**config.mk**
```make
export PLATFORM = asap7
export DESIGN_NAME = vga_sync_monitor_flat
export DESIGN_NICKNAME = d
export VERILOG_FILES = /design/src/rtl/vga_pkg.sv /design/src/rtl/vga_sync_monitor_if.sv /design/src/rtl/vga_edge_meas.sv /design/src/rtl/vga_sync_monitor.sv /design/src/flat_wrapper.sv
export SDC_FILE = /design/constraint.sdc
export NUM_CORES = 1
export LEC_CHECK = 0
export ABC_AREA = 0
export BUFFER_PORTS_ARGS = -buffer_cell BUFx2_ASAP7_75t_R
export CORE_AREA = 0.5 0.5 16.9 13
export CORNER = WC
export CTS_BUF_LIST = BUFx8_ASAP7_75t_R
export DETAILED_ROUTE_END_ITERATION = 16
export DIE_AREA = 0 0 17.4 13.5
export HOLD_SLACK_MARGIN = 10.0
export PLACE_DENSITY = 0.81
export SETUP_SLACK_MARGIN = 20.0
export SLEW_MARGIN = 20
export SYNTH_ARGS = -nofsm -noshare
export SYNTH_HDL_FRONTEND = slang
export SYNTH_SLANG_ARGS = --single-unit
```
**constraint.sdc**
```tcl
# times in ps, capacitances in fF
create_clock -name clk -period 740 [get_ports clk]
set_input_delay 37 -clock clk [delete_from_list [all_inputs] [get_ports clk]]
set_output_delay 37 -clock clk [all_outputs]
set_load 1 [all_outputs]
```
**src/rtl/vga_pkg.sv**
```systemverilog
// Shared VGA timing constants, lock-state encoding, colours and datapath helpers.
// Latency: n/a (declarations only).
// Backpressure: n/a.
package vga_pkg;

   // Nominal 640x480 timing, in pixel clocks (horizontal) and lines (vertical)
   localparam int H_TOTAL  = 800;
   localparam int H_PULSE  = 96;
   localparam int V_TOTAL  = 521;
   localparam int V_PULSE  = 2;
   localparam int H_ACTIVE = 640;
   localparam int V_ACTIVE = 480;

   localparam int LOCK_FRAMES_DEF = 2;

   localparam int CNT_W = 10;
   typedef logic [CNT_W-1:0] cnt_t;

   typedef enum logic [1:0] {
      LK_SEARCH = 2'd0,
      LK_VERIFY = 2'd1,
      LK_LOCKED = 2'd2
   } lock_state_t;

   // RRR_GGG_BB colour constants shared with the timing driver
   localparam logic [7:0] RGB_BLACK = 8'h00;
   localparam logic [7:0] RGB_WHITE = 8'hFF;
   localparam logic [7:0] RGB_RED   = 8'hE0;
   localparam logic [7:0] RGB_GREEN = 8'h1C;
   localparam logic [7:0] RGB_BLUE  = 8'h03;

   // Counters stick at all-ones instead of wrapping
   function automatic cnt_t sat_inc(input cnt_t v);
      return (v == '1) ? v : v + 1'b1;
   endfunction

   // One step of the per-frame rotate-xor pixel checksum
   function automatic logic [15:0] sum_step(input logic [15:0] s, input logic [7:0] c);
      return {s[14:0], s[15]} ^ {8'h00, c};
   endfunction

endpackage

```
**src/rtl/vga_sync_monitor_if.sv**
```systemverilog
// Bundles the VGA pin tap and the monitor's measurement/status results.
// Latency: n/a (wiring only).
// Backpressure: none; the tap is a passive observer of the VGA pins.
interface vga_sync_monitor_if;
   import vga_pkg::*;

   logic       pixEn;
   logic       hSync;
   logic       vSync;
   logic       bright;
   logic [7:0] rgb;

   cnt_t        hPos;
   cnt_t        vPos;
   logic        pixValid;
   logic [7:0]  pixRgb;
   cnt_t        lineLen;
   cnt_t        frameLines;
   logic [15:0] frameSum;
   logic        frameDone;
   logic        locked;
   logic        hErr;
   logic        vErr;

   modport master (
      output pixEn, hSync, vSync, bright, rgb,
      input  hPos, vPos, pixValid, pixRgb, lineLen, frameLines,
             frameSum, frameDone, locked, hErr, vErr
   );

   modport slave (
      input  pixEn, hSync, vSync, bright, rgb,
      output hPos, vPos, pixValid, pixRgb, lineLen, frameLines,
             frameSum, frameDone, locked, hErr, vErr
   );

endinterface

```
**src/rtl/vga_edge_meas.sv**
```systemverilog
// Sync falling-edge detector with period and low-width measurement against nominal values.
// Latency: fall/err_evt are combinational on the sample; period registers on the falling sample.
// Backpressure: none; edges sampled on smp, counters advance on cnt_stb.
module vga_edge_meas
   import vga_pkg::*;
#(
   parameter int TOTAL      = H_TOTAL,
   parameter int PULSE      = H_PULSE,
   // 1: the falling sample opens the new period (counts as 1)
   // 0: the falling sample's strobe still belongs to the period it closes
   parameter bit FALL_OPENS = 1'b1
) (
   input  logic clk,
   input  logic rst_n,
   input  logic smp,
   input  logic cnt_stb,
   input  logic sync_in,
   output logic fall,
   output cnt_t period,
   output logic err_evt
);

   logic prev;
   logic primed;
   logic seen;
   logic rise;
   cnt_t cnt;
   cnt_t wid;
   cnt_t cnt_end;

   // primed blocks a sync that is already low at reset release from reading as an edge
   assign fall    = smp & primed & prev & ~sync_in;
   assign rise    = smp & primed & ~prev & sync_in;
   assign cnt_end = FALL_OPENS ? cnt : (cnt_stb ? sat_inc(cnt) : cnt);
   assign err_evt = (fall & seen & (cnt_end != cnt_t'(TOTAL))) |
                    (rise & seen & (wid != cnt_t'(PULSE)));

   // Edge history, period counter and low-width counter
   always_ff @(posedge clk or negedge rst_n) begin
      if (!rst_n) begin
         prev   <= 1'b1;
         primed <= 1'b0;
         seen   <= 1'b0;
         cnt    <= '0;
         wid    <= '0;
         period <= '0;
      end else if (smp) begin
         prev   <= sync_in;
         primed <= 1'b1;
         if (fall) begin
            seen   <= 1'b1;
            period <= cnt_end;
            cnt    <= FALL_OPENS ? cnt_t'(1) : cnt_t'(0);
            wid    <= cnt_stb ? cnt_t'(1) : cnt_t'(0);
         end else begin
            if (cnt_stb) cnt <= sat_inc(cnt);
            if (!sync_in && cnt_stb) wid <= sat_inc(wid);
         end
      end
   end

endmodule

```
**src/rtl/vga_sync_monitor.sv**
```systemverilog
// Receive-side VGA tap: recovers pixel coordinates, checks sync timing, tracks lock, checksums frames.
// Latency: pixel outputs and status one pixEn sample after the input sample.
// Backpressure: none; state advances only on pixEn and holds otherwise.
module vga_sync_monitor
   import vga_pkg::*;
#(
   parameter int HTOTAL      = H_TOTAL,
   parameter int HPULSE      = H_PULSE,
   parameter int VTOTAL      = V_TOTAL,
   parameter int VPULSE      = V_PULSE,
   parameter int LOCK_FRAMES = LOCK_FRAMES_DEF
) (
   input  logic               clk,
   input  logic               clear,
   vga_sync_monitor_if.slave  mon
);

   localparam cnt_t LOCK_N = cnt_t'(LOCK_FRAMES);

   logic        h_fall;
   logic        v_fall;
   logic        h_err_evt;
   logic        v_err_evt;
   logic        new_err;
   logic        frame_err;
   logic        line_bright;
   cnt_t        x_cnt;
   cnt_t        y_cnt;
   cnt_t        x_cur;
   cnt_t        y_cur;
   cnt_t        good_cnt;
   logic [15:0] sum;
   logic [15:0] sum_base;
   lock_state_t state;

   vga_edge_meas #(.TOTAL(HTOTAL), .PULSE(HPULSE), .FALL_OPENS(1'b1)) u_h_meas (
      .clk(clk), .rst_n(clear), .smp(mon.pixEn), .cnt_stb(mon.pixEn),
      .sync_in(mon.hSync), .fall(h_fall), .period(mon.lineLen), .err_evt(h_err_evt)
   );

   // Vertical timing is counted in lines, so its counters step on hFall
   vga_edge_meas #(.TOTAL(VTOTAL), .PULSE(VPULSE), .FALL_OPENS(1'b0)) u_v_meas (
      .clk(clk), .rst_n(clear), .smp(mon.pixEn), .cnt_stb(h_fall),
      .sync_in(mon.vSync), .fall(v_fall), .period(mon.frameLines), .err_evt(v_err_evt)
   );

   assign new_err = h_err_evt | v_err_evt;

   // Coordinates and checksum as seen by this sample; a vFall sample starts the new frame
   always_comb begin
      x_cur    = h_fall ? cnt_t'(0) : x_cnt;
      y_cur    = y_cnt;
      if (h_fall && line_bright) y_cur = sat_inc(y_cnt);
      if (v_fall) y_cur = '0;
      sum_base = v_fall ? 16'h0000 : sum;
   end

   // Pixel datapath, frame checksum and sticky error flags
   always_ff @(posedge clk or negedge clear) begin
      if (!clear) begin
         x_cnt         <= '0;
         y_cnt         <= '0;
         line_bright   <= 1'b0;
         sum           <= '0;
         mon.hPos      <= '0;
         mon.vPos      <= '0;
         mon.pixValid  <= 1'b0;
         mon.pixRgb    <= '0;
         mon.frameSum  <= '0;
         mon.frameDone <= 1'b0;
         mon.hErr      <= 1'b0;
         mon.vErr      <= 1'b0;
      end else begin
         mon.frameDone <= 1'b0;
         if (mon.pixEn) begin
            mon.pixValid <= mon.bright;
            mon.pixRgb   <= mon.rgb;
            x_cnt        <= x_cur;
            y_cnt        <= y_cur;
            line_bright  <= mon.bright | (line_bright & ~h_fall);
            if (mon.bright) begin
               mon.hPos <= x_cur;
               mon.vPos <= y_cur;
               x_cnt    <= sat_inc(x_cur);
               sum      <= sum_step(sum_base, mon.rgb);
            end else begin
               sum      <= sum_base;
            end
            if (v_fall) begin
               mon.frameSum  <= sum;
               mon.frameDone <= 1'b1;
            end
            if (h_err_evt) mon.hErr <= 1'b1;
            if (v_err_evt) mon.vErr <= 1'b1;
         end
      end
   end

   // Lock FSM: needs LOCK_FRAMES clean frames after the first vFall; any new error drops lock
   always_ff @(posedge clk or negedge clear) begin
      if (!clear) begin
         state      <= LK_SEARCH;
         good_cnt   <= '0;
         frame_err  <= 1'b0;
         mon.locked <= 1'b0;
      end else if (mon.pixEn) begin
         frame_err <= v_fall ? 1'b0 : (frame_err | new_err);
         case (state)
            LK_SEARCH: begin
               if (v_fall) begin
                  state    <= LK_VERIFY;
                  good_cnt <= '0;
               end
            end
            LK_VERIFY: begin
               if (v_fall) begin
                  if (frame_err | new_err) begin
                     state    <= LK_SEARCH;
                     good_cnt <= '0;
                  end else if (sat_inc(good_cnt) == LOCK_N) begin
                     state      <= LK_LOCKED;
                     good_cnt   <= '0;
                     mon.locked <= 1'b1;
                  end else begin
                     good_cnt <= sat_inc(good_cnt);
                  end
               end
            end
            LK_LOCKED: begin
               if (new_err) begin
                  state      <= LK_SEARCH;
                  mon.locked <= 1'b0;
               end
            end
            default: begin
               state      <= LK_SEARCH;
               mon.locked <= 1'b0;
            end
         endcase
      end
   end

endmodule

```
**src/flat_wrapper.sv**
```systemverilog
// flat-port wrapper written by rule: the top's interface ports become plain ports
module vga_sync_monitor_flat import vga_pkg::*;
#(
   parameter int HTOTAL      = H_TOTAL,
   parameter int HPULSE      = H_PULSE,
   parameter int VTOTAL      = V_TOTAL,
   parameter int VPULSE      = V_PULSE,
   parameter int LOCK_FRAMES = LOCK_FRAMES_DEF
)
  (clk, clear, mon_pixEn, mon_hSync, mon_vSync, mon_bright, mon_rgb, mon_hPos, mon_vPos, mon_pixValid, mon_pixRgb, mon_lineLen, mon_frameLines, mon_frameSum, mon_frameDone, mon_locked, mon_hErr, mon_vErr);
  vga_sync_monitor_if mon_i ();
  input  logic clk;
  input  logic clear;
  input wire logic [$bits(mon_i.pixEn)-1:0] mon_pixEn;
  input wire logic [$bits(mon_i.hSync)-1:0] mon_hSync;
  input wire logic [$bits(mon_i.vSync)-1:0] mon_vSync;
  input wire logic [$bits(mon_i.bright)-1:0] mon_bright;
  input wire logic [$bits(mon_i.rgb)-1:0] mon_rgb;
  output wire logic [$bits(mon_i.hPos)-1:0] mon_hPos;
  output wire logic [$bits(mon_i.vPos)-1:0] mon_vPos;
  output wire logic [$bits(mon_i.pixValid)-1:0] mon_pixValid;
  output wire logic [$bits(mon_i.pixRgb)-1:0] mon_pixRgb;
  output wire logic [$bits(mon_i.lineLen)-1:0] mon_lineLen;
  output wire logic [$bits(mon_i.frameLines)-1:0] mon_frameLines;
  output wire logic [$bits(mon_i.frameSum)-1:0] mon_frameSum;
  output wire logic [$bits(mon_i.frameDone)-1:0] mon_frameDone;
  output wire logic [$bits(mon_i.locked)-1:0] mon_locked;
  output wire logic [$bits(mon_i.hErr)-1:0] mon_hErr;
  output wire logic [$bits(mon_i.vErr)-1:0] mon_vErr;
  assign mon_i.pixEn = mon_pixEn;
  assign mon_i.hSync = mon_hSync;
  assign mon_i.vSync = mon_vSync;
  assign mon_i.bright = mon_bright;
  assign mon_i.rgb = mon_rgb;
  assign mon_hPos = mon_i.hPos;
  assign mon_vPos = mon_i.vPos;
  assign mon_pixValid = mon_i.pixValid;
  assign mon_pixRgb = mon_i.pixRgb;
  assign mon_lineLen = mon_i.lineLen;
  assign mon_frameLines = mon_i.frameLines;
  assign mon_frameSum = mon_i.frameSum;
  assign mon_frameDone = mon_i.frameDone;
  assign mon_locked = mon_i.locked;
  assign mon_hErr = mon_i.hErr;
  assign mon_vErr = mon_i.vErr;
  vga_sync_monitor #(.HTOTAL(HTOTAL), .HPULSE(HPULSE), .VTOTAL(VTOTAL), .VPULSE(VPULSE), .LOCK_FRAMES(LOCK_FRAMES)) u_core (.clk(clk), .clear(clear), .mon(mon_i));
endmodule
```
Word level (Yosys, flattened, before mapping):

Index checks and enable logic that the tools add are counted.
W data, S select, Z words.

* register bits: 164
* bits of input ports: 14
* logic and storage cells: 147
* output and inout bits: 69

* bitwise gates (word level): 30
* $add $sub $neg: 7
* equality and inequality tests: 23
* mux-type cells: 40
* reductions and logical operators: 20

Operators by type and width (number)
* $mux W10: 22
* $add A10 B1 Y10 const B: 7
* $eq A10 B10 Y1 const B: 7
* $mux W16: 2
* $ne A10 B10 Y1 const B: 2
* $pmux W10 S2: 1
* $and A1 B1 Y1: 18
* $xor A16 B8 Y16: 1
* $reduce_and A2 Y1: 6
* $eq A10 B2 Y1 const B: 1
* $mux W2: 5
* $ne A10 B2 Y1 const B: 1
* $ne A10 B7 Y1 const B: 1
* $mux W1: 8
* $ne A2 B1 Y1 const B: 4
* $ne A2 B2 Y1 const B: 4
* $not A1 Y1: 6
* $pmux W2 S3: 1
* $reduce_and A3 Y1: 2
* $reduce_and A6 Y1: 1
* $reduce_bool A2 Y1: 3
* $or A1 B1 Y1: 5
* $reduce_and A5 Y1: 1
* $reduce_and A4 Y1: 1
* 7 further kinds: 10

Longest topological paths before layout:

Gate-level depths: netlist of the first run.

* word-level depth: 12
* depth in mapped cells: 10
* depth with buffers taken out: 8

Cells and area by module:

A second synthesis of the first run with hierarchy kept.

* cells, all modules: 922
* area total of the unflattened synthesis: 132.007 µm²

By module, submodules not included
* vga_sync_monitor: cells each 516, seq. area each 37.529 µm², area an instance 76.049 µm², instances 1
* vga_edge_meas (u_core.u_v_meas): cells each 220, seq. area each 12.510 µm², area an instance 29.816 µm², instances 1
* vga_edge_meas (u_core.u_h_meas): cells each 186, seq. area each 12.510 µm², area an instance 26.142 µm², instances 1

Worst setup path after synthesis of the first run:

No wires, ideal clock.

* path type: register -> register
* start point: register u_core.u_v_meas.cnt[4]
* end point: register u_core.good_cnt[5]
* library setup time: 13.0 ps
* path buffers: 1
* period minus slack after synthesis: 554.9 ps
* setup slack: 185.1 ps
* required time: 727.0 ps
* arrival time: 541.9 ps
* stages on the path, launching flop included: 10
* cell sequence: DFFASRHQNx1 OR4x1 OR2x2 OR4x1 AO21x2 AO31x2 OA211x2 BUFx6f OA211x2 AO221x1

* cells in the longest elaborated chain, start to end: 11

Ends and longest elaborated chain
* from (decl): RTL line vga_edge_meas.sv:27 `cnt_t cnt;`
* from (signal assigned): RTL line vga_edge_meas.sv:53 `cnt <= FALL_OPENS ? cnt_t'(1) : cnt_t'(0);`
* from (signal assigned): RTL line vga_edge_meas.sv:56 `if (cnt_stb) cnt <= sat_inc(cnt);`
* $add A10 B1 Y10 or $eq A10 B10 Y1 (tied branches): RTL line vga_pkg.sv:34 `return (v == '1) ? v : v + 1'b1;`
* $mux W10
* $mux W10 *
* $ne A10 B10 Y1 *: RTL line vga_edge_meas.sv:35 `assign err_evt = (fall & seen & (cnt_end != cnt_t'(TOTAL))) |`
* $and A1 B1 Y1 *: RTL line vga_edge_meas.sv:35
* $or A1 B1 Y1 *: RTL line vga_edge_meas.sv:35
* $or A1 B1 Y1 *: RTL line vga_sync_monitor.sv:47 `assign new_err = h_err_evt | v_err_evt;`
* $or A1 B1 Y1 *: RTL line vga_sync_monitor.sv:117 `if (frame_err | new_err) begin`
* $mux W10 *: RTL line vga_sync_monitor.sv:117
* $mux W10 *: RTL line vga_sync_monitor.sv:116 `if (v_fall) begin`
* $pmux W10 S2 *: RTL line vga_sync_monitor.sv:108 `case (state)`
* to (signal assigned): RTL line vga_sync_monitor.sv:125 `good_cnt <= sat_inc(good_cnt);`
* to (decl): RTL line vga_sync_monitor.sv:31 `cnt_t good_cnt;`

Mark *: on every way between the ends. The rest lies on a longest branch, timed or not. The select of a mux whose other input is x is not followed.
A chain may end at the register's enable or synchronous reset.

Worst setup path in the final report of the first run:

* start point: register u_core.u_h_meas.primed
* end point: register u_core.good_cnt[4]

* cells in the longest elaborated chain, start to end: 12

Ends and longest elaborated chain
* from (decl): RTL line vga_edge_meas.sv:24 `logic primed;`
* from (signal assigned): RTL line vga_edge_meas.sv:42 `primed <= 1'b0;`
* from (signal assigned): RTL line vga_edge_meas.sv:49 `primed <= 1'b1;`
* $and A1 B1 Y1 *
* $and A1 B1 Y1 (2 in series): RTL line vga_edge_meas.sv:32 `assign fall = smp & primed & prev & ~sync_in;`
* $mux W10
* $ne A10 B10 Y1: RTL line vga_edge_meas.sv:35
* $and A1 B1 Y1: RTL line vga_edge_meas.sv:35
* $or A1 B1 Y1: RTL line vga_edge_meas.sv:35
* $or A1 B1 Y1: RTL line vga_sync_monitor.sv:47
* $or A1 B1 Y1: RTL line vga_sync_monitor.sv:117
* $mux W10: RTL line vga_sync_monitor.sv:117
* $mux W10: RTL line vga_sync_monitor.sv:116
* $pmux W10 S2: RTL line vga_sync_monitor.sv:108

Marks and branches as above.

==> results of run 1 <==
routing by layer:
metal | GRT usage (%) | vias to the layer above | share of wire (%)
M4 | 2.72 | 65 | 11
M3 | 21.7 | 518 | 49
M2 | 28.7 | 4564 | 38
M6 | 0 | 0 | 0
M5 | 2.87 | 0 | 2.4
M7 | 0 | - | 0
M1 | - | 2988 | -
critical path: cells and delay by family, from the launching register on:
family,cells,cell delay (ps)
AO/OA/AOI/OAI,3,106
flip-flops,1,123
AND/OR/NAND/NOR,5,353
cell type report:
cell class / count / area (sq um)
repair buffers: 119 / 8.94
clock buffers: 17 / 2.97
flip-flops and latches: 164 / 62.2
fillers: 1061 / 62.9
inverters: 109 / 4.83
well taps: 92 / 2.68
tie cells: 164 / 7.17
clock inverters: 15 / 2.32
multi-input cells: 478 / 48.6
through the flow:
step	area, sq um	utilization [%]	hold WS [ps]
after global routing	140	68.9	10.1
after CTS	139	68.7	10.1
after detailed placement	132	65.4	65.7
after floorplan	126	-	-5.84
final	140	68.9	12.4
after global placement	132	65.4	66.5
Yosys cell counts, types with 11 or more instances:
master and instances:
OR2x2 16, BUFx2 39, OR3x1 45, INVx1 108, AND3x1 43, XOR2x2 15
AND2x2 41, XNOR2x2 16, DFFASRHQNx1 164, OA211x2 11, OAI22x1 17, OAI21x1 20
NAND2x1 58, AND4x1 14, OR4x1 22, AO21x1 55, NOR2x1 30, OA21x2 46
how the worst min path moves through the flow:
| stage | cells past startpoint | from | end | slack, ps |
|---|---|---|---|---|
| final | 4 | mon_rgb[5] | u_core.sum[5] | 12 |
| after global routing | 4 | mon_rgb[5] | u_core.sum[5] | 10 |
| after CTS | 4 | mon_rgb[7] | u_core.sum[7] | 10 |
| after detailed placement | 1 | clear | u_core.u_h_meas.period[9] | 66 |
| after global placement | 1 | clear | u_core.good_cnt[6] | 67 |
| after floorplan | 0 | clear | u_core.u_h_meas.prev | -6 |
what timing repair did:
action,CTS,global route
hold buffers,18,6
setup buffers,0,0
hold endpoints to repair,96,6
endpoints found under the setup margin,0,0
power groups by stage:
stage          clock network (mW)  logic, mW  registers (mW)
2_1_floorplan                   0      0.102           0.226
3_3_place_gp                    0      0.128           0.231
3_5_place_dp                    0      0.129           0.231
4_1_cts                     0.154      0.132           0.228
5_1_grt                     0.161      0.139           0.230
6_report                    0.153      0.132           0.228
logic make-up (layout without fill, tap and decap cells):
| kind of cell | after synthesis | count (layout) | synth area share, % |
|---|---|---|---|
| buffers and inverters | 150 | 260 | 6.68 |
| AO/OA/AOI/OAI | 165 | 165 | 14.9 |
| flip-flops | 164 | 164 | 52.4 |
| other | 1 | 164 | 0.0369 |
| XOR/XNOR | 31 | 31 | 4.19 |
| AND/OR/NAND/NOR | 282 | 282 | 21.8 |
==> impl_metrics.tcl, run 1 <==
set metrics [dict create \
    n_antenna_cell 0 \
    cts_tree "built" \
    core-area_sq_um 203 \
    async_flop_share_pct 100 \
    synth_area_sq_um 119 \
    power.leakage_nw 1330 \
    cpPeakStageDelay_ps 123 \
    powerDensity_mw_per_mm2 3670 \
    viasPerCell 7.03 \
    p_sw_mw 0.171 \
    setup_tns_ps 0 \
    largestRegisters "u_core.mon.frameSum: 16 flops, u_core.sum: 16 flops" \
    detailed_place_hpwl_microns 1440 \
    drv_cap 0 \
    io_buffers 82 \
    cts.sink_count 164 \
    place_inst 1102 \
    root_buffer "BUFx8" \
    p_comb_share_pct 25.7 \
    die-area_sq_um 235 \
    synth_seq_area_share_pct 52.4 \
    io_pins 83 \
    wl_m2_microns 797 \
    num_vias 8135 \
    rsz0062_at_grt "no" \
    internal-power_mw 0.340 \
    dieHeight_microns 13.5 \
    synth_cell_type_count 33 \
    fmax_mhz 1620 \
    cp-endpoint "u_core.good_cnt[4]" \
    slew_violations 0 \
    p_clk_share_pct 29.8 \
    final_hold_viol_count 0 \
    synth_top_area_cell "DFFASRHQNx1" \
    grt_overflow 0 \
    grt_use_total_pct 11.3 \
    hp-class "primary input to register" \
    worst_slew_pin_slew_ps 229 \
    drtPass1Iterations 4 \
    layoutNonFillerInstCount 1158 \
    power_mw 0.513 \
    critical_path.startpoint "u_core.u_h_meas.primed" \
    end_kind "register" \
    r2r_slack_ps 124 \
    worst_ep_required_time_ps 804 \
    period_needed_ps 616 \
    h-tree-depth 4 \
    path_max_fanout 12 \
    yosys_warnings 1 \
    finalSetupViolCount 0 \
    outcome "completed" \
    syn_inst 793 \
    synth_area_per_cell_sq_um 0.150 \
    clk_latency_ps 95 \
    drcViolationCount 0 \
    fin_nets 1067 \
    rr_endpoint "u_core.good_cnt[4]" \
    synth.area.top_cells "DFFASRHQNx1 (52%), NAND2x1 (4.3%), AO21x1 (4.1%), INVx1 (4.0%), OA21x2 (4.0%)" \
    routedWlPerCell_microns 1.82 \
    synth_top_cell_area_share_pct 52.4 \
    r2r-start "u_core.u_h_meas.primed" \
    drtIter0Drc 160 \
    ir_drop_uv 2350 \
    worst_r2r_path_depth 8 \
    layout_common_cells "DFFASRHQNx1 (164), TIEHIx1 (164), BUFx2 (115), INVx1 (107), NAND2x1 (58)" \
    clock_path_buffers 2 \
    cp-start-kind "register" \
    wl_microns 2110 \
    route.m3.wl_microns 1020 \
    grt_pass1_vias 7342 \
    drive_gt1_share_pct 28.2 \
    seqPwrFrac_pct 44.4 \
    route.m4.wl_microns 236 \
    place_ws_ps 126 \
    fin_worst_skew_ps 8.27 \
    place.gp.congestion 0.558 \
    grt_pass1_wl_microns 3440 \
    worstSetupPathType "register to register" \
    initial_core_util_pct 58.6 \
    numCtsBuffers 17 \
    swShare_pct 33.4 \
    fin_crit_sh_pct 83.3 \
    area_growth_pct 17.6 \
    yosys_register_bits 164 \
    cp.arrival_ps 680 \
    rows 46 \
    crit_chain "NOR2x1, AND3x1, AND4x1, OA21x2, AO31x2, AND4x1, AND3x1, AO21x1" \
    clk_pin_slew_ps 27 \
    grt_max_degree 74 \
    ant_nets 0 \
    worst_path_max_delay_cell "DFFASRHQNx1" \
    die_w_microns 17.4 \
    synth_ff_type "DFFASRHQNx1" \
    timing.final.ws_setup_ps 124 \
    maxSlewHeadroom_pct 28.4 \
]
Note: power is estimated with default switching activity, not from simulation.
==> run 2: changes to the inputs <==
--- a/config.mk
+++ b/config.mk
@@ -5,13 +5,13 @@
 export SDC_FILE = /design/constraint.sdc
 export NUM_CORES = 1
 export LEC_CHECK = 0
-export ABC_AREA = 0
+export ABC_AREA = 1
 export BUFFER_PORTS_ARGS = -buffer_cell BUFx2_ASAP7_75t_R
-export CORE_AREA = 0.5 0.5 16.9 13
+export CORE_AREA = 0.5 0.5 17.5 13.5
 export CORNER = WC
 export CTS_BUF_LIST = BUFx8_ASAP7_75t_R
 export DETAILED_ROUTE_END_ITERATION = 16
-export DIE_AREA = 0 0 17.4 13.5
+export DIE_AREA = 0 0 18 14
 export HOLD_SLACK_MARGIN = 10.0
 export PLACE_DENSITY = 0.81
 export SETUP_SLACK_MARGIN = 20.0
==> constraint.sdc (replaced) <==
# times in ps, capacitances in fF
create_clock -name clk -period 580 [get_ports clk]
set_input_delay 29 -clock clk [delete_from_list [all_inputs] [get_ports clk]]
set_output_delay 29 -clock clk [all_outputs]
set_load 1 [all_outputs]
==> impl_metrics.tcl, run 2 <==
set metrics [dict create \
    grt_use_total_pct 11.5 \
    synth_cell_type_count 39 \
    synth_top_area_cell "DFFASRHQNx1" \
    path_max_fanout 5 \
    worstSetupPathType "register to register" \
    grt_max_degree 71 \
    synth.most_common_cell "INVx1" \
    clk_latency_ps 93 \
    cts.sink_count 164 \
    drcViolationCount 0 \
    wl_microns 2290 \
    yosys_register_bits 164 \
    synth_ff_type "DFFASRHQNx1" \
    layoutNonFillerInstCount 1352 \
    crit_chain "NOR2x2, NAND2x2, NOR2x2, NAND2x2, NOR2x1, INVx1, OAI21x1, NOR2x1, NAND2x1, OAI21x1, NAND3x2, BUFx6f, NOR3x2, NAND2x2, OAI21x1" \
    initial_core_util_pct 58.4 \
    core-area_sq_um 220 \
    r2r-start "u_core.u_v_meas.cnt[1]" \
    slew_violations 0 \
    power_mw 0.667 \
    synth_area_sq_um 128 \
    fin_crit_sh_pct 97.0 \
    root_buffer "BUFx8" \
    worst_ep_required_time_ps 638 \
    maxSlewHeadroom_pct 26.6 \
    fmax_mhz 1780 \
    cp_top_family "simple AND/OR/NAND/NOR gates" \
    synth_top_cell_area_share_pct 48.4 \
    io_pins 83 \
    critical_path.startpoint "u_core.u_v_meas.cnt[1]" \
    viasPerCell 6.53 \
    dieHeight_microns 14 \
    syn_inst 930 \
    drive_gt1_share_pct 24.8 \
    worst_slew_pin_slew_ps 235 \
    fillers 1103 \
    clock_path_buffers 2 \
    n_antenna_cell 0 \
    worst_r2r_path_depth 15 \
    rows 48 \
    end_kind "register" \
    ant_nets 0 \
    drv_cap 0 \
    cts_tree "built" \
    num_vias 8833 \
    h-tree-depth 4 \
    io_buffers 82 \
    fin_worst_skew_ps 7.33 \
    power.leakage_nw 1550 \
    detailed_place_hpwl_microns 1630 \
    async_flop_share_pct 100 \
    die-area_sq_um 252 \
    grt_overflow 0 \
    synth.area.top_cells "DFFASRHQNx1 (48%), NOR2x1 (9.8%), AO21x1 (7.0%), INVx1 (6.3%), NAND2x1 (3.5%)" \
    clk_pin_slew_ps 28 \
    routedWlPerCell_microns 1.70 \
    outcome "completed" \
    grt_pass1_wl_microns 3770 \
    die_w_microns 18 \
    area_growth_pct 19.7 \
    layout_common_cells "INVx1 (180), DFFASRHQNx1 (164), TIEHIx1 (164), BUFx2 (156), NOR2x1 (143)" \
    rsz0062_at_grt "yes" \
    worst_path_max_delay_cell "DFFASRHQNx1" \
    cp.arrival_ps 621 \
    fin_nets 1258 \
    place_inst 1275 \
    critPathBufInv 2 \
    rr_endpoint "u_core.good_cnt[3]" \
    finalSetupViolCount 0 \
    final_hold_viol_count 0 \
    hp-class "primary input to asynchronous set/reset pin" \
    period_needed_ps 562 \
    drtPass1Iterations 4 \
    largestRegisters "u_core.mon.frameSum: 16 flops, u_core.sum: 16 flops" \
    place.gp.congestion 0.561 \
    yosys_warnings 1 \
    grt_pass1_vias 8120 \
    synth_area_per_cell_sq_um 0.138 \
    r2r_slack_ps 18 \
    synth_seq_area_share_pct 48.4 \
    ir_drop_uv 2320 \
    numCtsBuffers 17 \
    powerDensity_mw_per_mm2 4340 \
    cpPeakStageDelay_ps 105 \
    cp-start-kind "register" \
    synthTopCellsByCount "INVx1 (184), DFFASRHQNx1 (164), NOR2x1 (144)" \
    drtIter0Drc 244 \
    layout_commonest_cell "INVx1" \
]
run 2: changes by cell type in the layout (fill, tap and decap cells not counted), moves of 23 or more:
cell    before  now
NOR2x1      30  143
INVx1      107  180
OA21x2      46   23
OR3x1       45    9
BUFx2      115  156
AO21x1      55  103
run 2: cell families (layout without fill, tap and decap cells):
kind of cell    Yosys count  after routing  share of synthesized area (%)
simple gates            311            311                           23.7
buf+inv                 235            398                           9.36
compound gates          200            200                           16.1
flops                   164            164                           48.4
xor+xnor                 19             19                           2.40
other cells               1            164                         0.0341
run 2: worst register-to-register path, delay by kind of cell (launching register included):
kind            cells  stage delay, ps
compound gates      3              81
simple gates       10             291
flops               1             105
buf+inv             2              53
run 2: through the flow:
| step | worst slack [ps] | hold slack [ps] | instance area [sq um] | TNS [ps] | utilization [%] |
|---|---|---|---|---|---|
| 5_1_grt | 0.394 | 18.6 | 154 | 0 | 69.9 |
| 6_report | 17.6 | 21.7 | 154 | 0 | 69.9 |
| 4_1_cts | 18.0 | 10.0 | 152 | 0 | 69.3 |
| 3_3_place_gp | 11.3 | 56.8 | 145 | 0 | 65.9 |
| 2_1_floorplan | 15.4 | -13.8 | 136 | 0 | - |
| 3_5_place_dp | -0.290 | 56.9 | 145 | -0.290 | 65.9 |
run 2: layout make-up:
| class | instances | area [sq um] | area share [%] |
|---|---|---|---|
| Clock inverter | 13 | 1.65 | 1.07 |
| Timing Repair Buffer | 177 | 13.8 | 9.00 |
| Sequential cell | 164 | 62.2 | 40.5 |
| Tap cell | 96 | 2.80 | 1.82 |
| Inverter | 190 | 8.51 | 5.54 |
| Clock buffer | 18 | 3.15 | 2.05 |
| Multi-Input combinational cell | 530 | 54.4 | 35.4 |
| Tie cell | 164 | 7.17 | 4.67 |
run 2: worst max path at each step:
stage | to | cells past startpoint | slack, ps
2_1_floorplan | u_core.x_cnt[6] | 11 | 15
3_3_place_gp | u_core.state[1] | 15 | 11
3_5_place_dp | u_core.state[1] | 15 | -0.3
4_1_cts | u_core.state[1] | 14 | 18
5_1_grt | u_core.good_cnt[3] | 15 | 0.4
6_report | u_core.good_cnt[3] | 15 | 18
run 2: repair_timing:
item                                   CTS  global route
setup endpoints to repair               12            27
pin swaps                                9            12
hold buffers                            22             1
setup buffers                           12            11
endpoints found under the hold margin   92             5
run 2: where the power goes:
part / switching, mW / internal [mW] / total, mW
Clock: 0.103 / 0.0922 / 0.195
Combinational: 0.113 / 0.0944 / 0.209
Sequential: 0.0267 / 0.236 / 0.263
run 2: layer usage:
layer | up-vias | GRT usage, % | routed length [microns]
M7 | - | 0 | 0
M6 | 0 | 0 | 0
M5 | 0 | 2.56 | 48
M4 | 68 | 2.57 | 255
M3 | 600 | 22.8 | 1130
M2 | 4817 | 29.1 | 861
M1 | 3348 | - | -
==> run 3: changes to the inputs <==
--- a/config.mk
+++ b/config.mk
@@ -6,7 +6,7 @@
 export NUM_CORES = 1
 export LEC_CHECK = 0
 export ABC_AREA = 1
-export BUFFER_PORTS_ARGS = -buffer_cell BUFx2_ASAP7_75t_R
+export BUFFER_PORTS_ARGS = -buffer_cell BUFx4_ASAP7_75t_R
 export CORE_AREA = 0.5 0.5 17.5 13.5
 export CORNER = WC
 export CTS_BUF_LIST = BUFx8_ASAP7_75t_R
==> constraint.sdc (replaced) <==
# times in ps, capacitances in fF
create_clock -name clk -period 638 [get_ports clk]
set_input_delay 31.9 -clock clk [delete_from_list [all_inputs] [get_ports clk]]
set_output_delay 31.9 -clock clk [all_outputs]
set_load 1 [all_outputs]
==> impl_metrics.tcl, run 3 (same netlist as run 2, synthesis figures left out) <==
set metrics [dict create \
    rows 48 \
    outcome "completed" \
    place.gp.congestion 0.560 \
    cp.arrival_ps 658 \
    wl_microns 2220 \
    layout_commonest_cell "INVx1" \
    grt_overflow 0 \
    hp-class "primary input to register" \
    largestRegisters "u_core.mon.frameSum: 16 flops, u_core.sum: 16 flops" \
    crit_chain "INVx1, NAND3x2, BUFx6f, AND5x1, NAND2x1, OR3x1, AND2x2, AND3x1, XOR2x2" \
    finalSetupViolCount 0 \
    drtIter0Drc 283 \
    clock_path_buffers 2 \
    path_max_fanout 11 \
    clk_pin_slew_ps 24 \
    wl_m2_microns 879 \
    grt_max_degree 69 \
    worst_ep_required_time_ps 698 \
    final_hold_viol_count 0 \
    worstSetupPathType "register to register" \
    layout_common_cells "INVx1 (186), DFFASRHQNx1 (164), TIEHIx1 (164), NOR2x1 (144), AO21x1 (103)" \
    detailed_place_hpwl_microns 1560 \
    num_vias 8554 \
    io_pins 83 \
    cp_top_family "simple AND/OR/NAND/NOR gates" \
    cpPeakStageDelay_ps 111 \
    ir_drop_uv 1780 \
    critPathBufInv 2 \
    powerDensity_mw_per_mm2 3950 \
    fin_nets 1220 \
    initial_core_util_pct 58.4 \
    slew_violations 0 \
    routedWlPerCell_microns 1.69 \
    ant_nets 0 \
    clk_latency_ps 92 \
    drtPass1Iterations 4 \
    fillers 1132 \
    power_mw 0.600 \
    fmax_mhz 1670 \
    period_needed_ps 597 \
    fin_worst_skew_ps 5.98 \
    core-area_sq_um 220 \
    drv_cap 0 \
    root_buffer "BUFx8" \
    die-area_sq_um 252 \
    rsz0062_at_grt "no" \
    setup_tns_ps 0 \
    drcViolationCount 0 \
    n_antenna_cell 0 \
    h-tree-depth 4 \
    maxSlewHeadroom_pct 35.6 \
    route.m4.wl_microns 228 \
    drive_gt1_share_pct 21.5 \
    numCtsBuffers 17 \
    grt_pass1_vias 7726 \
    dieHeight_microns 14 \
    grt_use_total_pct 11.2 \
    worst_slew_pin_slew_ps 206 \
    fin_crit_sh_pct 93.6 \
    grt_pass1_wl_microns 3630 \
    end_kind "register" \
    cts_tree "built" \
    cts.sink_count 164 \
    viasPerCell 6.51 \
    area_growth_pct 18.4 \
    worst_path_max_delay_cell "DFFASRHQNx1" \
    final_util_pct 69.2 \
    power.leakage_nw 1570 \
    io_buffers 82 \
    cp-start-kind "register" \
    die_w_microns 18 \
    route.m3.wl_microns 1070 \
]
## run 3: cell types whose count changed in the layout (fill, tap and decap cells not counted), sizes merged
cell and delta:
CKINVDC -2, NAND3 +1, BUF -37
## run 3: report_power, final
part	internal [mW]	leakage, nW	switching [mW]
sequential	0.215	339	0.0267
clock	0.0875	76.6	0.0832
combinational	0.0887	1150	0.0978
total	0.391	1570	0.208
## run 3: worst paths after layout
path | from | to | slack, ps | depth (start not counted)
setup / recovery | u_core.u_h_meas.prev | u_core.x_cnt[6] | 41 | 9
hold / removal | mon_pixEn | u_core.u_h_meas.prev | 27 | 4
setup reg to reg | u_core.u_h_meas.prev | u_core.x_cnt[6] | 41 | 9
hold reg to reg | u_core.u_v_meas.seen | u_core.u_v_meas.seen | 83 | 1
max in group asynchronous | clear | u_core.good_cnt[2] | 505 | 5
min in group asynchronous | clear | u_core.u_v_meas.prev | 36 | 5
## run 3: per-stage QoR
stage | hold slack [ps] | worst slack, ps | instances | instance area (sq um)
after floorplan | -10.9 | 73.4 | 1093 | 136
after global placement | 62.5 | 42.8 | 1246 | 145
after detailed placement | 62.5 | 31.5 | 1246 | 145
after CTS | 10.0 | 27.5 | 1298 | 151
after global routing | 23.6 | 19.0 | 1314 | 152
final | 26.7 | 40.7 | 1314 | 152
## run 3: layout make-up
cell class,instances,area (sq um),area share [%]
Clock buffer,20,3.50,2.30
Clock inverter,11,0.758,0.499
Timing Repair Buffer,138,12.8,8.45
Tie cell,164,7.17,4.72
Inverter,190,8.46,5.56
Tap cell,96,2.80,1.84
Multi-Input combinational cell,531,54.3,35.7
Sequential cell,164,62.2,40.9
## run 3: worst register-to-register path, delay by kind of cell (launching register included)
family	cells	stage delay [ps]
DFF	1	111
buffers and inverters	2	107
xor gates and xnor gates	1	52
and+or+nand+nor	6	297
## run 3: repair_timing
item,4_1_cts,5_1_grt
setup buffers,0,11
hold buffers,21,4
endpoints found under the hold margin,81,4
setup endpoints to repair,0,10
## run 3: metal layers
layer	global-route usage [%]	share of wire (%)	vias up
M5	2.38	1.6	0
M2	28.8	40	4696
M4	2.67	10	62
M1	-	-	3274
M7	0	0	-
M3	21.5	48	522
M6	0	0	0
